==> src/rtl/nmi_copy_initiator.sv <==
`default_nettype none
// +----------------------------------------------------------------------------+
// | Module      : nmi_copy_initiator                                           |
// | Description : NMI master that copies len_words 32-bit words src -> dst     |
// |               using alternating read/write transactions on one port.       |
// | Config      : NMI_COPY_TIMEOUT_EN enables the ready-wait timeout abort.    |
// | Revision    : 1.0 - initial release                                        |
// +----------------------------------------------------------------------------+
module nmi_copy_initiator #(
    parameter int ADDR_WIDTH     = 32,
    parameter int DATA_WIDTH     = 32,
    parameter int LEN_WIDTH      = 16,
    parameter int WSTRB_WIDTH    = (DATA_WIDTH-1)/8+1,
    parameter int TIMEOUT_CYCLES = 256
) (
    input  logic                   clk,
    input  logic                   rstn,
    input  logic                   start,
    input  logic [ADDR_WIDTH-1:0]  src_addr,
    input  logic [ADDR_WIDTH-1:0]  dst_addr,
    input  logic [LEN_WIDTH-1:0]   len_words,
    output logic                   busy,
    output logic                   done,
    output logic                   err,
    output logic                   m_nmi_valid,
    output logic                   m_nmi_instr,
    input  logic                   m_nmi_ready,
    output logic [ADDR_WIDTH-1:0]  m_nmi_addr,
    output logic [DATA_WIDTH-1:0]  m_nmi_wdata,
    output logic [WSTRB_WIDTH-1:0] m_nmi_wstrb,
    input  logic [DATA_WIDTH-1:0]  m_nmi_rdata
);

    localparam logic [1:0] c_ST_IDLE = 2'd0;
    localparam logic [1:0] c_ST_RD   = 2'd1;
    localparam logic [1:0] c_ST_WR   = 2'd2;
    localparam logic [1:0] c_ST_DONE = 2'd3;

    localparam logic [ADDR_WIDTH-1:0] c_WORD_BYTES = ADDR_WIDTH'(4);

    logic [1:0]             r_state,   w_state_nxt;
    logic [ADDR_WIDTH-1:0]  r_src_ptr, w_src_ptr_nxt;
    logic [ADDR_WIDTH-1:0]  r_dst_ptr, w_dst_ptr_nxt;
    logic [ADDR_WIDTH-1:0]  r_addr,    w_addr_nxt;
    logic [LEN_WIDTH-1:0]   r_count,   w_count_nxt;
    logic [DATA_WIDTH-1:0]  r_buffer,  w_buffer_nxt;
    logic [DATA_WIDTH-1:0]  r_wdata,   w_wdata_nxt;
    logic [WSTRB_WIDTH-1:0] r_wstrb,   w_wstrb_nxt;
    logic                   r_valid,   w_valid_nxt;
    logic                   r_busy,    w_busy_nxt;
    logic                   r_done,    w_done_nxt;

    logic                   w_hs;
    logic                   w_last;
    logic                   w_timeout;
    logic                   w_start_copy;
    logic [ADDR_WIDTH-1:0]  w_src_aligned;
    logic [ADDR_WIDTH-1:0]  w_dst_aligned;

    assign w_hs          = r_valid && m_nmi_ready;
    assign w_last        = (r_count == LEN_WIDTH'(1));
    assign w_start_copy  = start && (len_words != '0);
    assign w_src_aligned = {src_addr[ADDR_WIDTH-1:2], 2'b00};
    assign w_dst_aligned = {dst_addr[ADDR_WIDTH-1:2], 2'b00};

    // State and all output/datapath registers
    always_ff @(posedge clk or negedge rstn) begin
        if (!rstn) begin
            r_state   <= c_ST_IDLE;
            r_src_ptr <= '0;
            r_dst_ptr <= '0;
            r_addr    <= '0;
            r_count   <= '0;
            r_buffer  <= '0;
            r_wdata   <= '0;
            r_wstrb   <= '0;
            r_valid   <= 1'b0;
            r_busy    <= 1'b0;
            r_done    <= 1'b0;
        end else begin
            r_state   <= w_state_nxt;
            r_src_ptr <= w_src_ptr_nxt;
            r_dst_ptr <= w_dst_ptr_nxt;
            r_addr    <= w_addr_nxt;
            r_count   <= w_count_nxt;
            r_buffer  <= w_buffer_nxt;
            r_wdata   <= w_wdata_nxt;
            r_wstrb   <= w_wstrb_nxt;
            r_valid   <= w_valid_nxt;
            r_busy    <= w_busy_nxt;
            r_done    <= w_done_nxt;
        end
    end

    always_comb begin
        w_state_nxt = r_state;
        case (r_state)
            c_ST_IDLE: if (w_start_copy) w_state_nxt = c_ST_RD;
            c_ST_RD: begin
                if (w_timeout)  w_state_nxt = c_ST_DONE;
                else if (w_hs)  w_state_nxt = c_ST_WR;
            end
            c_ST_WR: begin
                if (w_timeout)  w_state_nxt = c_ST_DONE;
                else if (w_hs)  w_state_nxt = w_last ? c_ST_DONE : c_ST_RD;
            end
            c_ST_DONE: w_state_nxt = c_ST_IDLE;
            default:   w_state_nxt = c_ST_IDLE;
        endcase
    end

    // Next values of the registered outputs; valid stays high across RD->WR->RD
    always_comb begin
        w_src_ptr_nxt = r_src_ptr;
        w_dst_ptr_nxt = r_dst_ptr;
        w_addr_nxt    = r_addr;
        w_count_nxt   = r_count;
        w_buffer_nxt  = r_buffer;
        w_wdata_nxt   = r_wdata;
        w_wstrb_nxt   = r_wstrb;
        w_valid_nxt   = r_valid;
        w_busy_nxt    = r_busy;
        w_done_nxt    = 1'b0;
        case (r_state)
            c_ST_IDLE: begin
                if (w_start_copy) begin
                    w_src_ptr_nxt = w_src_aligned;
                    w_dst_ptr_nxt = w_dst_aligned;
                    w_count_nxt   = len_words;
                    w_addr_nxt    = w_src_aligned;
                    w_wstrb_nxt   = '0;
                    w_valid_nxt   = 1'b1;
                    w_busy_nxt    = 1'b1;
                end else if (start) begin
                    w_done_nxt    = 1'b1;
                end
            end
            c_ST_RD: begin
                if (w_timeout) begin
                    w_valid_nxt  = 1'b0;
                    w_busy_nxt   = 1'b0;
                    w_done_nxt   = 1'b1;
                end else if (w_hs) begin
                    w_buffer_nxt = m_nmi_rdata;
                    w_wdata_nxt  = m_nmi_rdata;
                    w_addr_nxt   = r_dst_ptr;
                    w_wstrb_nxt  = '1;
                end
            end
            c_ST_WR: begin
                if (w_timeout) begin
                    w_valid_nxt   = 1'b0;
                    w_busy_nxt    = 1'b0;
                    w_done_nxt    = 1'b1;
                end else if (w_hs) begin
                    w_src_ptr_nxt = r_src_ptr + c_WORD_BYTES;
                    w_dst_ptr_nxt = r_dst_ptr + c_WORD_BYTES;
                    w_count_nxt   = r_count - LEN_WIDTH'(1);
                    w_wstrb_nxt   = '0;
                    if (w_last) begin
                        w_valid_nxt = 1'b0;
                        w_busy_nxt  = 1'b0;
                        w_done_nxt  = 1'b1;
                    end else begin
                        w_addr_nxt  = r_src_ptr + c_WORD_BYTES;
                    end
                end
            end
            default: ;
        endcase
    end

`ifdef NMI_COPY_TIMEOUT_EN
    localparam int c_WAIT_W = $clog2(TIMEOUT_CYCLES + 1);

    logic [c_WAIT_W-1:0] r_wait;
    logic                r_err;

    // Fires on the TIMEOUT_CYCLES-th consecutive stalled cycle
    assign w_timeout = r_valid && !m_nmi_ready &&
                       (r_wait == c_WAIT_W'(TIMEOUT_CYCLES - 1));

    always_ff @(posedge clk or negedge rstn) begin
        if (!rstn) begin
            r_wait <= '0;
            r_err  <= 1'b0;
        end else begin
            if (w_timeout)
                r_err <= 1'b1;
            else if ((r_state == c_ST_IDLE) && start)
                r_err <= 1'b0;

            if (w_hs || (w_state_nxt != r_state))
                r_wait <= '0;
            else if (r_valid && !m_nmi_ready)
                r_wait <= r_wait + c_WAIT_W'(1);
        end
    end

    assign err = r_err;

    logic w_unused;
    assign w_unused = ^{src_addr[1:0], dst_addr[1:0]};
`else
    assign w_timeout = 1'b0;
    assign err       = 1'b0;

    logic w_unused;
    assign w_unused = ^{src_addr[1:0], dst_addr[1:0]} ^ (TIMEOUT_CYCLES != 0);
`endif

    assign busy        = r_busy;
    assign done        = r_done;
    assign m_nmi_valid = r_valid;
    assign m_nmi_instr = 1'b0;
    assign m_nmi_addr  = r_addr;
    assign m_nmi_wdata = r_wdata;
    assign m_nmi_wstrb = r_wstrb;

endmodule
`default_nettype wire

==> config.mk <==
export PLATFORM = asap7
export DESIGN_NAME = nmi_copy_initiator
export DESIGN_NICKNAME = d
export VERILOG_FILES = /design/src/rtl/nmi_copy_initiator.sv
export SDC_FILE = /design/constraint.sdc
export NUM_CORES = 1
export LEC_CHECK = 0
export BUFFER_PORTS_ARGS = -buffer_cell BUFx2_ASAP7_75t_R
export CORE_MARGIN = 2
export CORE_UTILIZATION = 52
export CORNER = BC
export DETAILED_ROUTE_END_ITERATION = 8
export HOLD_SLACK_MARGIN = 12.0
export PLACE_DENSITY = 0.79
export SYNTH_ARGS = -nofsm -noshare
export SYNTH_HDL_FRONTEND = slang
export SYNTH_SLANG_ARGS = --single-unit
==> constraint.sdc <==
# times in ps, capacitances in fF
create_clock -name clk -period 242 [get_ports clk]
set_input_delay 0 -clock clk [delete_from_list [all_inputs] [get_ports clk]]
set_output_delay 0 -clock clk [all_outputs]
set_load 10 [all_outputs]
==> results of run 1 <==
## Yosys cell counts
library cell    n  area (um2)
XOR2x2          7       1.123
AND4x1          7      0.7144
AOI21x1        15       1.750
AO21x2          1      0.1021
DFFASRHQNx1   144       54.59
TIELOx1         1     0.04374
TIEHIx1         1     0.04374
OR2x2          23       2.012
MAJx2           1      0.1312
AOI22x1        53       7.727
AND5x1          3      0.3499
BUFx6f          3      0.4374
AOI211x1        4      0.6998
NAND3x1         1      0.1604
AO222x2         2      0.3499
BUFx3           8      0.6998
AO211x2         1      0.2333
XNOR2x2         1      0.1604
AO22x1          8       1.050
AO32x1          3      0.3499
OR4x1          27       2.756
AOI221x1        9       1.837
OA211x2         6      0.6998
OAI22x1         8       1.166
AO221x1        11       1.604
INVx1          96       4.199
OR5x1           5      0.5832
NOR2x1         64       5.599
AO21x1        133       11.63
BUFx2          71       5.176
AND3x1         21       1.837
OAI21x1        54       6.299
OR3x1          50       4.374
AND2x2         20       1.750
OA21x2         72       7.348
NAND2x1        47       4.112
OA22x2          5      0.7290
## routing by layer
| layer | routed length, um | share of wire | vias up |
|---|---|---|---|
| M1 | - | - | 5264 |
| M2 | 1396 | 0.30 | 7661 |
| M3 | 2358 | 0.51 | 1535 |
| M4 | 716 | 0.15 | 136 |
| M5 | 149 | 0.032 | 0 |
| M6 | 0 | 0 | 0 |
| M7 | 0 | 0 | - |
## logic make-up (layout without fill, tap and decap cells)
logic type	after synthesis	count (layout)	share of synthesized area
xor gates and xnor gates	8	8	0.009544
buffers and inverters	178	1014	0.07820
other	2	146	0.0006508
and+or+nand+nor	268	268	0.1804
DFF	144	144	0.4061
adders and majority gates	1	1	0.0009761
AOI/OAI and AO/OA	385	385	0.3242
## worst min-delay path: cells and delay by family
family	cells	cell delay (ps)
compound gates	2	27
buf+inv	5	61
## flip-flops by register name, indices dropped and copies added (netlist names)
name         cells
done             1
m_nmi_wstrb      1
r_count         16
r_state          2
m_nmi_wdata     32
r_src_ptr       30
m_nmi_addr      31
busy             1
r_dst_ptr       30
## stage by stage
step           instances  cell area, um2  hold slack, ps  TNS [ps]    util
2_1_floorplan       1130           140.8          -16.90    -11.89       -
3_3_place_gp        1435           160.5           14.76         0  0.6411
3_5_place_dp        1435           160.5           14.94         0  0.6411
4_1_cts             1763           188.3          -35.98         0  0.7523
5_1_grt             2082           212.3           10.87    -43.05  0.8483
6_report            2082           212.3           10.61   -0.1461  0.8483
## area by class of cell
type	count	area, um2	share of cell area
flip-flops and latches	144	54.59	0.2571
inverters	96	4.228	0.01991
multi-input cells	662	69.46	0.3271
clock inverters	13	2.464	0.01160
repair buffers	886	68.04	0.3205
clock buffers	19	3.776	0.01778
well taps	116	3.383	0.01593
tie cells	146	6.386	0.03008
## repair_timing
item,CTS,global route
hold buffers,295,301
gates cloned,0,2
setup buffers,1,16
hold endpoints to repair,288,112
pin swaps,0,4
setup endpoints to repair,16,26
gates resized for setup,0,12
## power by group
part | internal, mW | total, mW | leakage [nW] | switching [mW]
combinational | 2.32 | 5.24 | 89.8 | 2.92
sequential | 1.60 | 2.00 | 17.3 | 0.405
clock | 0.481 | 0.918 | 4.72 | 0.437
## worst max-delay path by stage
| stage | from | end | slack [ps] | cells after the start |
|---|---|---|---|---|
| after floorplan | r_src_ptr[3] | r_src_ptr[29] | -6 | 8 |
| after global placement | r_count[4] | m_nmi_addr[5] | 5 | 7 |
| after detailed placement | r_count[4] | m_nmi_addr[23] | 2 | 7 |
| after CTS | r_state[1] | r_dst_ptr[7] | 3 | 9 |
| after global routing | r_state[0] | m_nmi_addr[19] | -5 | 9 |
| final | r_state[0] | m_nmi_addr[19] | -0.1 | 9 |
## placed cells by master, fill, tap and decap left out, types with 3 or more instances in the layout
| cell | n |
|---|---|
| INVx4 | 3 |
| AO221x1 | 11 |
| AOI21x1 | 15 |
| TIEHIx1 | 144 |
| OA22x2 | 5 |
| AOI22x1 | 53 |
| INVx5 | 4 |
| NAND2x1 | 45 |
| BUFx10 | 17 |
| BUFx2 | 777 |
| AND2x2 | 19 |
| DFFASRHQNx1 | 144 |
| OAI22x1 | 8 |
| BUFx4 | 3 |
| OA21x2 | 72 |
| AND5x1 | 3 |
| AO22x1 | 8 |
| OR4x1 | 27 |
| AOI221x1 | 9 |
| BUFx3 | 84 |
| XOR2x2 | 7 |
| BUFx6f | 16 |
| OR3x1 | 48 |
| AND4x1 | 7 |
| AO32x1 | 3 |
| INVx1 | 94 |
| AO21x1 | 133 |
| OA211x2 | 6 |
| OR5x1 | 5 |
| NOR2x1 | 64 |
| CKINVDCx6p67 | 4 |
| OAI21x1 | 54 |
| AOI211x1 | 4 |
| AND3x1 | 20 |
| BUFx4f | 3 |
| OR2x2 | 23 |
==> flow_metrics.env, run 1 <==
export IMPL_rrSetupSlack_ps=-0.1
export IMPL_min_period_over_period=1.001
export IMPL_drc=0
export IMPL_min_to="r_count[12]"
export IMPL_antenna_diode_count=0
export IMPL_preCtsSetupSlack_ps=2.134
export IMPL_skew_ps=5.929
export IMPL_yosysUniqueCellTypes=37
export IMPL_hold_depth=7
export IMPL_p_leak_nw=111.8
export IMPL_end_kind="register"
export IMPL_critPathSlowestCell="DFFASRHQNx1"
export IMPL_outcome="complete, but fails checks"
export IMPL_violations="negative setup slack"
export IMPL_cts_root_buf="BUFx4"
export IMPL_cts_inserted_buffers=17
export IMPL_drt_iter0_markers=465
export IMPL_crit_arrival_ps=291
export IMPL_r2r_start="r_state[0]"
export IMPL_required_ps=291
export IMPL_ios=189
export IMPL_crit_fanout=16
export IMPL_clk_pin_slew_ps=16
export IMPL_grt_max_degree=105
export IMPL_syn_inst=986
export IMPL_drive_gt1_frac=0.5412
export IMPL_syn_area_um2=134.4
export IMPL_critPathTopFamily="buffers and inverters"
export IMPL_fillerInstances=886
export IMPL_place_port_buffers=182
export IMPL_layout_setup_ws_ps=-0.1461
export IMPL_drv_slew=0
export IMPL_finalHoldViolations=0
export IMPL_track_usage=0.1086
export IMPL_crit_path_start_kind="register"
export IMPL_die_area_um2=403.1
export IMPL_grt_pass1_wl_mm=5.841
export IMPL_grt_pass1_vias=11200
export IMPL_relSlewSlack=0.5462
export IMPL_vias=14600
export IMPL_power_mw=8.162
export IMPL_die_w_um=20.08
export IMPL_critPathKind="reg -> reg"
export IMPL_synth_seq_cells=144
export IMPL_syn_area_per_cell_um2=0.1363
export IMPL_ctsLongestPathBuffers=2
export IMPL_dp_final_hpwl_mm=2.536
export IMPL_via_per_inst=7.011
export IMPL_cpPeakStageDelay_ps=42
export IMPL_grt_busiest_layer="M2"
export IMPL_yosysSeqAreaShare=0.4061
export IMPL_core_um2=250.3
export IMPL_rsz0062_at_grt="yes"
export IMPL_final_setup_viol_count=1
export IMPL_worst_pin_slew_ps=145.2
export IMPL_period_minus_slack_ps=242.1
export IMPL_hp_class="in -> reg"
export IMPL_ir_drop_v=0.02077
export IMPL_clk_latency_ps=65
export IMPL_globalRoutem3Util=0.2115
export IMPL_synthToLayoutAreaGrowth_pct=57.95
export IMPL_path_cells="BUFx6f > BUFx4f > AND3x1 > AND5x1 > AO211x2 > BUFx6f > AOI221x1 > BUFx2 > AOI22x1"
export IMPL_cts_tree="built"
export IMPL_yosys_warnings=1
export IMPL_r2r_end="m_nmi_addr[19]"
export IMPL_reg2reg_depth=9
export IMPL_routabilityCongestion=0.5676
export IMPL_drtPass1Iterations=4
export IMPL_cts_num_sinks=144
export IMPL_fmax_mhz=4130
export IMPL_start_util=0.5370
export IMPL_h_tree_depth=4
export IMPL_drv_cap=0
export IMPL_grt_use_m4=0.03368
export IMPL_grtUsagem2=0.2570
export IMPL_hold_start="len_words[12]"
export IMPL_detail_route_wl_per_cell_um=2.219
export IMPL_ant_nets=0
export IMPL_pwr_density_cell_nw_per_um2=38440
export IMPL_rows=58
export IMPL_die_y_um=20.08
export IMPL_wl_mm=4.620
export IMPL_grt_ovfl_total=0
export IMPL_final_nets=2069
export IMPL_cp_common_cell="BUFx6f"
export IMPL_cp_num_buf_inv=4
No activity file was read; power rests on OpenSTA's default activity.
==> run 2, diff against run 1 <==
Settings changed: CORE_UTILIZATION 52 to 57, PLACE_DENSITY 0.79 to 0.82.
Clock period 242 ps to 230 ps, I/O delays scaled along.
==> flow_metrics.env, run 2 (same netlist as run 1, synthesis figures left out) <==
export IMPL_r2r_end="m_nmi_addr[29]"
export IMPL_cts_tree="built"
export IMPL_p_leak_nw=111.0
export IMPL_critPathKind="reg -> reg"
export IMPL_outcome="complete, but fails checks"
export IMPL_die_area_um2=374.7
export IMPL_hp_class="in -> reg"
export IMPL_ir_drop_v=0.02323
export IMPL_drc=0
export IMPL_end_kind="register"
export IMPL_clk_pin_slew_ps=15
export IMPL_min_period_over_period=1.066
export IMPL_crit_arrival_ps=292
export IMPL_layout_setup_ws_ps=-15.17
export IMPL_start_util=0.5818
export IMPL_fillerInstances=538
export IMPL_rrSetupSlack_ps=-15
export IMPL_via_per_inst=7.631
export IMPL_largest_register_ffs=32
export IMPL_violations="negative setup slack"
export IMPL_preCtsSetupSlack_ps=5.284
export IMPL_multi_input_area_um2=69.77
export IMPL_cpPeakStageDelay_ps=46
export IMPL_cp_common_cell="OR4x1"
export IMPL_grt_pass1_wl_mm=6.154
export IMPL_drt_iter0_markers=567
export IMPL_ctsLongestPathBuffers=2
export IMPL_cts_root_buf="BUFx4"
export IMPL_ant_nets=0
export IMPL_detail_route_wl_per_cell_um=2.755
export IMPL_drive_gt1_frac=0.5435
export IMPL_clk_latency_ps=65
export IMPL_grt_pass1_vias=11790
export IMPL_setup_tns_ps=-145.2
export IMPL_rows=56
export IMPL_relSlewSlack=0.3673
export IMPL_reg2reg_depth=6
export IMPL_routabilityCongestion=0.5656
export IMPL_die_y_um=19.36
export IMPL_grt_ovfl_total=0
export IMPL_stdcell_count=2079
export IMPL_crit_start="r_src_ptr[5]"
export IMPL_pwr_density_cell_nw_per_um2=40240
export IMPL_critPathSlowestCell="DFFASRHQNx1"
export IMPL_finalHoldViolations=0
export IMPL_final_setup_viol_count=33
export IMPL_period_minus_slack_ps=245.2
export IMPL_path_cells="OR4x1 > OR4x1 > OR4x1 > OR4x1 > AO21x2 > AOI22x1"
export IMPL_rsz0062_at_grt="yes"
export IMPL_crit_path_start_kind="register"
export IMPL_drv_cap=0
export IMPL_synthToLayoutAreaGrowth_pct=58.63
export IMPL_antenna_diode_count=0
export IMPL_area_sequential_um2=54.59
export IMPL_ios=189
export IMPL_crit_fanout=4
export IMPL_die_w_um=19.36
export IMPL_skew_ps=5.269
export IMPL_fin_hold_ws_ps=12.69
export IMPL_vias=15870
export IMPL_grt_max_degree=50
export IMPL_final_common_cell="BUFx2"
export IMPL_worst_pin_slew_ps=202.5
export IMPL_track_usage=0.1269
export IMPL_h_tree_depth=4
export IMPL_required_ps=277
export IMPL_drtPass1Iterations=4
export IMPL_wl_mm=5.728
export IMPL_r2r_start="r_src_ptr[5]"
export IMPL_core_um2=231.1
export IMPL_cts_inserted_buffers=17
export IMPL_drv_slew=0
export IMPL_dp_final_hpwl_mm=2.593
export IMPL_final_cell_mix="764 x BUFx2, 144 x DFFASRHQNx1, 144 x TIEHIx1"
export IMPL_place_port_buffers=182
export IMPL_fmax_mhz=4079
export IMPL_crit_path_end="m_nmi_addr[29]"
export IMPL_final_nets=2070
export IMPL_dp_cells=1460
export IMPL_cts_num_sinks=144
==> run 2: changes by cell type in the layout (fill, tap and decap cells not counted), sizes merged <==
cell,before,now
INV,104,101
CKINVDC,5,10
BUF,905,904
==> run 2: cell type report <==
class	count	share of cell area
clock inverter	15	0.01737
sequential	144	0.2560
timing repair buffer	887	0.3186
tap	112	0.01532
multi-input combinational	662	0.3272
tie	146	0.02995
inverter	96	0.01983
clock buffer	17	0.01579
==> run 2: where the power goes <==
group	internal [mW]	switching, mW	leakage [nW]	total, mW
Clock	0.467	0.495	4.56	0.962
Sequential	1.68	0.431	17.3	2.11
Combinational	2.31	3.20	89.1	5.51
==> run 2: timing repair <==
action / in CTS / in global routing
hold buffers: 301 / 283
hold endpoints to repair: 288 / 120
gates resized for setup: 0 / 6
setup buffers: 0 / 4
setup endpoints to repair: 0 / 80
==> run 2: how the worst min path moves through the flow <==
stage,startpoint,end,slack (ps),cells past startpoint
2_1_floorplan,rstn,busy,-17,0
3_3_place_gp,m_nmi_rdata[24],m_nmi_wdata[24],15,2
3_5_place_dp,m_nmi_rdata[24],m_nmi_wdata[24],15,2
4_1_cts,src_addr[21],r_src_ptr[21],-31,3
5_1_grt,m_nmi_rdata[14],m_nmi_wdata[14],12,7
6_report,dst_addr[16],r_dst_ptr[16],13,8
==> run 2: layer usage <==
| layer | global-route usage | vias to the layer above | wire, um |
|---|---|---|---|
| M1 | - | 5266 | - |
| M2 | 0.2826 | 8135 | 1435 |
| M3 | 0.2701 | 2169 | 3002 |
| M4 | 0.03470 | 285 | 967 |
| M5 | 0.02822 | 6 | 309 |
| M6 | 0 | 4 | 9 |
| M7 | 0 | - | 2 |
==> run 2: stage by stage <==
step           power (mW)  cell area, um2    util
6_report            8.581           213.2  0.9229
5_1_grt             8.706           213.2  0.9229
4_1_cts             8.069           192.1  0.8314
3_5_place_dp        6.919           163.1  0.7058
3_3_place_gp        6.862           163.1  0.7058
2_1_floorplan       5.914           141.2       -
==> run 2: critical path: cells and delay by family (launching register included) <==
kind,cells,cell delay (ps)
AND/OR/NAND/NOR,4,144
flip-flops,1,46
AO/OA/AOI/OAI,2,36
==> run 3, diff against run 2 <==
Settings changed: RECOVER_POWER set to 25.
==> flow_metrics.env, run 3 (same netlist as run 1, synthesis figures left out) <==
export IMPL_grt_pass1_wl_mm=6.154
export IMPL_detail_route_wl_per_cell_um=2.755
export IMPL_synthToLayoutAreaGrowth_pct=58.57
export IMPL_path_cells="OR4x1 > OR4x1 > OR4x1 > OR4x1 > AO21x2 > AOI22x1"
export IMPL_grt_ovfl_total=0
export IMPL_grt_pass1_vias=11790
export IMPL_dp_cells=1460
export IMPL_h_tree_depth=4
export IMPL_die_area_um2=374.7
export IMPL_stdcell_count=2079
export IMPL_ant_nets=0
export IMPL_final_setup_viol_count=33
export IMPL_fin_area_um2=213.2
export IMPL_route_m4_wl_um=966
export IMPL_dp_final_hpwl_mm=2.593
export IMPL_wl_mm=5.728
export IMPL_start_util=0.5818
export IMPL_final_common_cell="BUFx2"
export IMPL_crit_fanout=4
export IMPL_drv_cap=0
export IMPL_hp_class="in -> reg"
export IMPL_routabilityCongestion=0.5656
export IMPL_die_w_um=19.36
export IMPL_m3_length_mm=3.004
export IMPL_p_leak_nw=110.9
export IMPL_rsz0062_at_grt="yes"
export IMPL_placed_area_um2=163.1
export IMPL_drive_gt1_frac=0.5435
export IMPL_drc=0
export IMPL_drtPass1Iterations=4
export IMPL_drv_slew=0
export IMPL_relSlewSlack=0.3672
export IMPL_hold_depth=8
export IMPL_antenna_diode_count=0
export IMPL_place_port_buffers=182
export IMPL_final_cell_mix="766 x BUFx2, 144 x DFFASRHQNx1, 144 x TIEHIx1"
export IMPL_min_period_over_period=1.066
export IMPL_largest_register_ffs=32
export IMPL_ir_drop_v=0.02324
export IMPL_critPathTopFamily="simple AND/OR/NAND/NOR gates"
export IMPL_cts_inserted_buffers=17
export IMPL_critPathSlowestCell="DFFASRHQNx1"
export IMPL_violations="negative setup slack"
export IMPL_fmax_mhz=4079
export IMPL_die_y_um=19.36
export IMPL_drt_iter0_markers=566
export IMPL_finalCoreUtilization=0.9225
export IMPL_crit_path_start_kind="register"
export IMPL_rows=56
export IMPL_clk_latency_ps=65
export IMPL_final_nets=2070
export IMPL_track_usage=0.1269
export IMPL_cp_common_cell="OR4x1"
export IMPL_clk_pin_slew_ps=15
export IMPL_vias=15870
export IMPL_ios=189
export IMPL_critPathKind="reg -> reg"
export IMPL_cp_num_buf_inv=0
export IMPL_reg2reg_depth=6
export IMPL_wirelength_m2_mm=1.434
export IMPL_via_per_inst=7.635
export IMPL_grt_max_degree=50
export IMPL_outcome="complete, but fails checks"
export IMPL_end_kind="register"
export IMPL_cts_tree="built"
export IMPL_skew_ps=5.268
export IMPL_critical_path_depth=6
export IMPL_ctsLongestPathBuffers=2
export IMPL_cts_root_buf="BUFx4"
export IMPL_pwr_density_cell_nw_per_um2=40250
export IMPL_cts_num_sinks=144
export IMPL_required_ps=277
export IMPL_cpPeakStageDelay_ps=46
export IMPL_core_um2=231.1
export IMPL_crit_arrival_ps=292
export IMPL_period_minus_slack_ps=245.2
export IMPL_layout_setup_ws_ps=-15.16
export IMPL_worst_pin_slew_ps=202.5
export IMPL_finalHoldViolations=0
==> run 3: changes by cell type in the layout (fill, tap and decap cells not counted) <==
| cell | delta |
|---|---|
| BUFx2 | +2 |
| BUFx3 | -1 |
| BUFx6f | -1 |
==> run 3: per-layer routing <==
metal | up-vias | share of wire | global-route usage
M1 | 5266 | - | -
M2 | 8130 | 0.25 | 0.2826
M3 | 2172 | 0.52 | 0.2701
M4 | 294 | 0.17 | 0.03470
M5 | 8 | 0.054 | 0.02822
M6 | 4 | 0.0017 | 0
M7 | - | 0.00035 | 0
==> run 3: final cells by class <==
type | instances | area (um2)
clock buffer | 17 | 3.368
clock inverter | 15 | 3.703
fill | 541 | 17.90
inverter | 96 | 4.228
multi-input combinational | 662 | 69.77
sequential | 144 | 54.59
tap | 112 | 3.266
tie | 146 | 6.386
timing repair buffer | 887 | 67.86
==> run 3: what timing repair did <==
action / CTS / global route
hold endpoints to repair: 288 / 120
hold buffers: 301 / 283
setup buffers: 0 / 4
gates resized for setup: 0 / 6
endpoints found under the setup margin: 0 / 80
==> run 3: worst paths after layout <==
kind	start	end	slack [ps]
max	r_src_ptr[5]	m_nmi_addr[29]	-15
min	dst_addr[16]	r_dst_ptr[16]	13
max reg2reg	r_src_ptr[5]	m_nmi_addr[29]	-15
min reg2reg	m_nmi_addr[23]	m_nmi_addr[23]	41
max in group asynchronous	rstn	m_nmi_addr[4]	114
min in group asynchronous	rstn	m_nmi_addr[6]	20
==> run 3: stage by stage <==
| step | TNS, ps | setup WS (ps) | total power, mW | hold WS [ps] |
|---|---|---|---|---|
| 6_report | -145.0 | -15.16 | 8.580 | 12.68 |
| 5_1_grt | -134.4 | -12.89 | 8.705 | 12.36 |
| 4_1_cts | 0 | 0.4048 | 8.069 | -31.34 |
| 3_5_place_dp | 0 | 5.284 | 6.919 | 14.96 |
| 3_3_place_gp | 0 | 7.913 | 6.862 | 14.82 |
| 2_1_floorplan | -68.94 | -17.61 | 5.914 | -16.90 |
==> run 3: power breakdown <==
part           leakage (nW)  internal [mW]  switching [mW]
registers              17.3           1.68           0.431
clock network          4.56          0.467           0.495
logic                  89.0           2.30            3.20
==> run 3: worst register-to-register path, stage delays in order (launching register included) <==
cell         delay [ps]
DFFASRHQNx1          46
OR4x1                39
OR4x1                36
OR4x1                36
OR4x1                36
AO21x2               25
AOI22x1              13
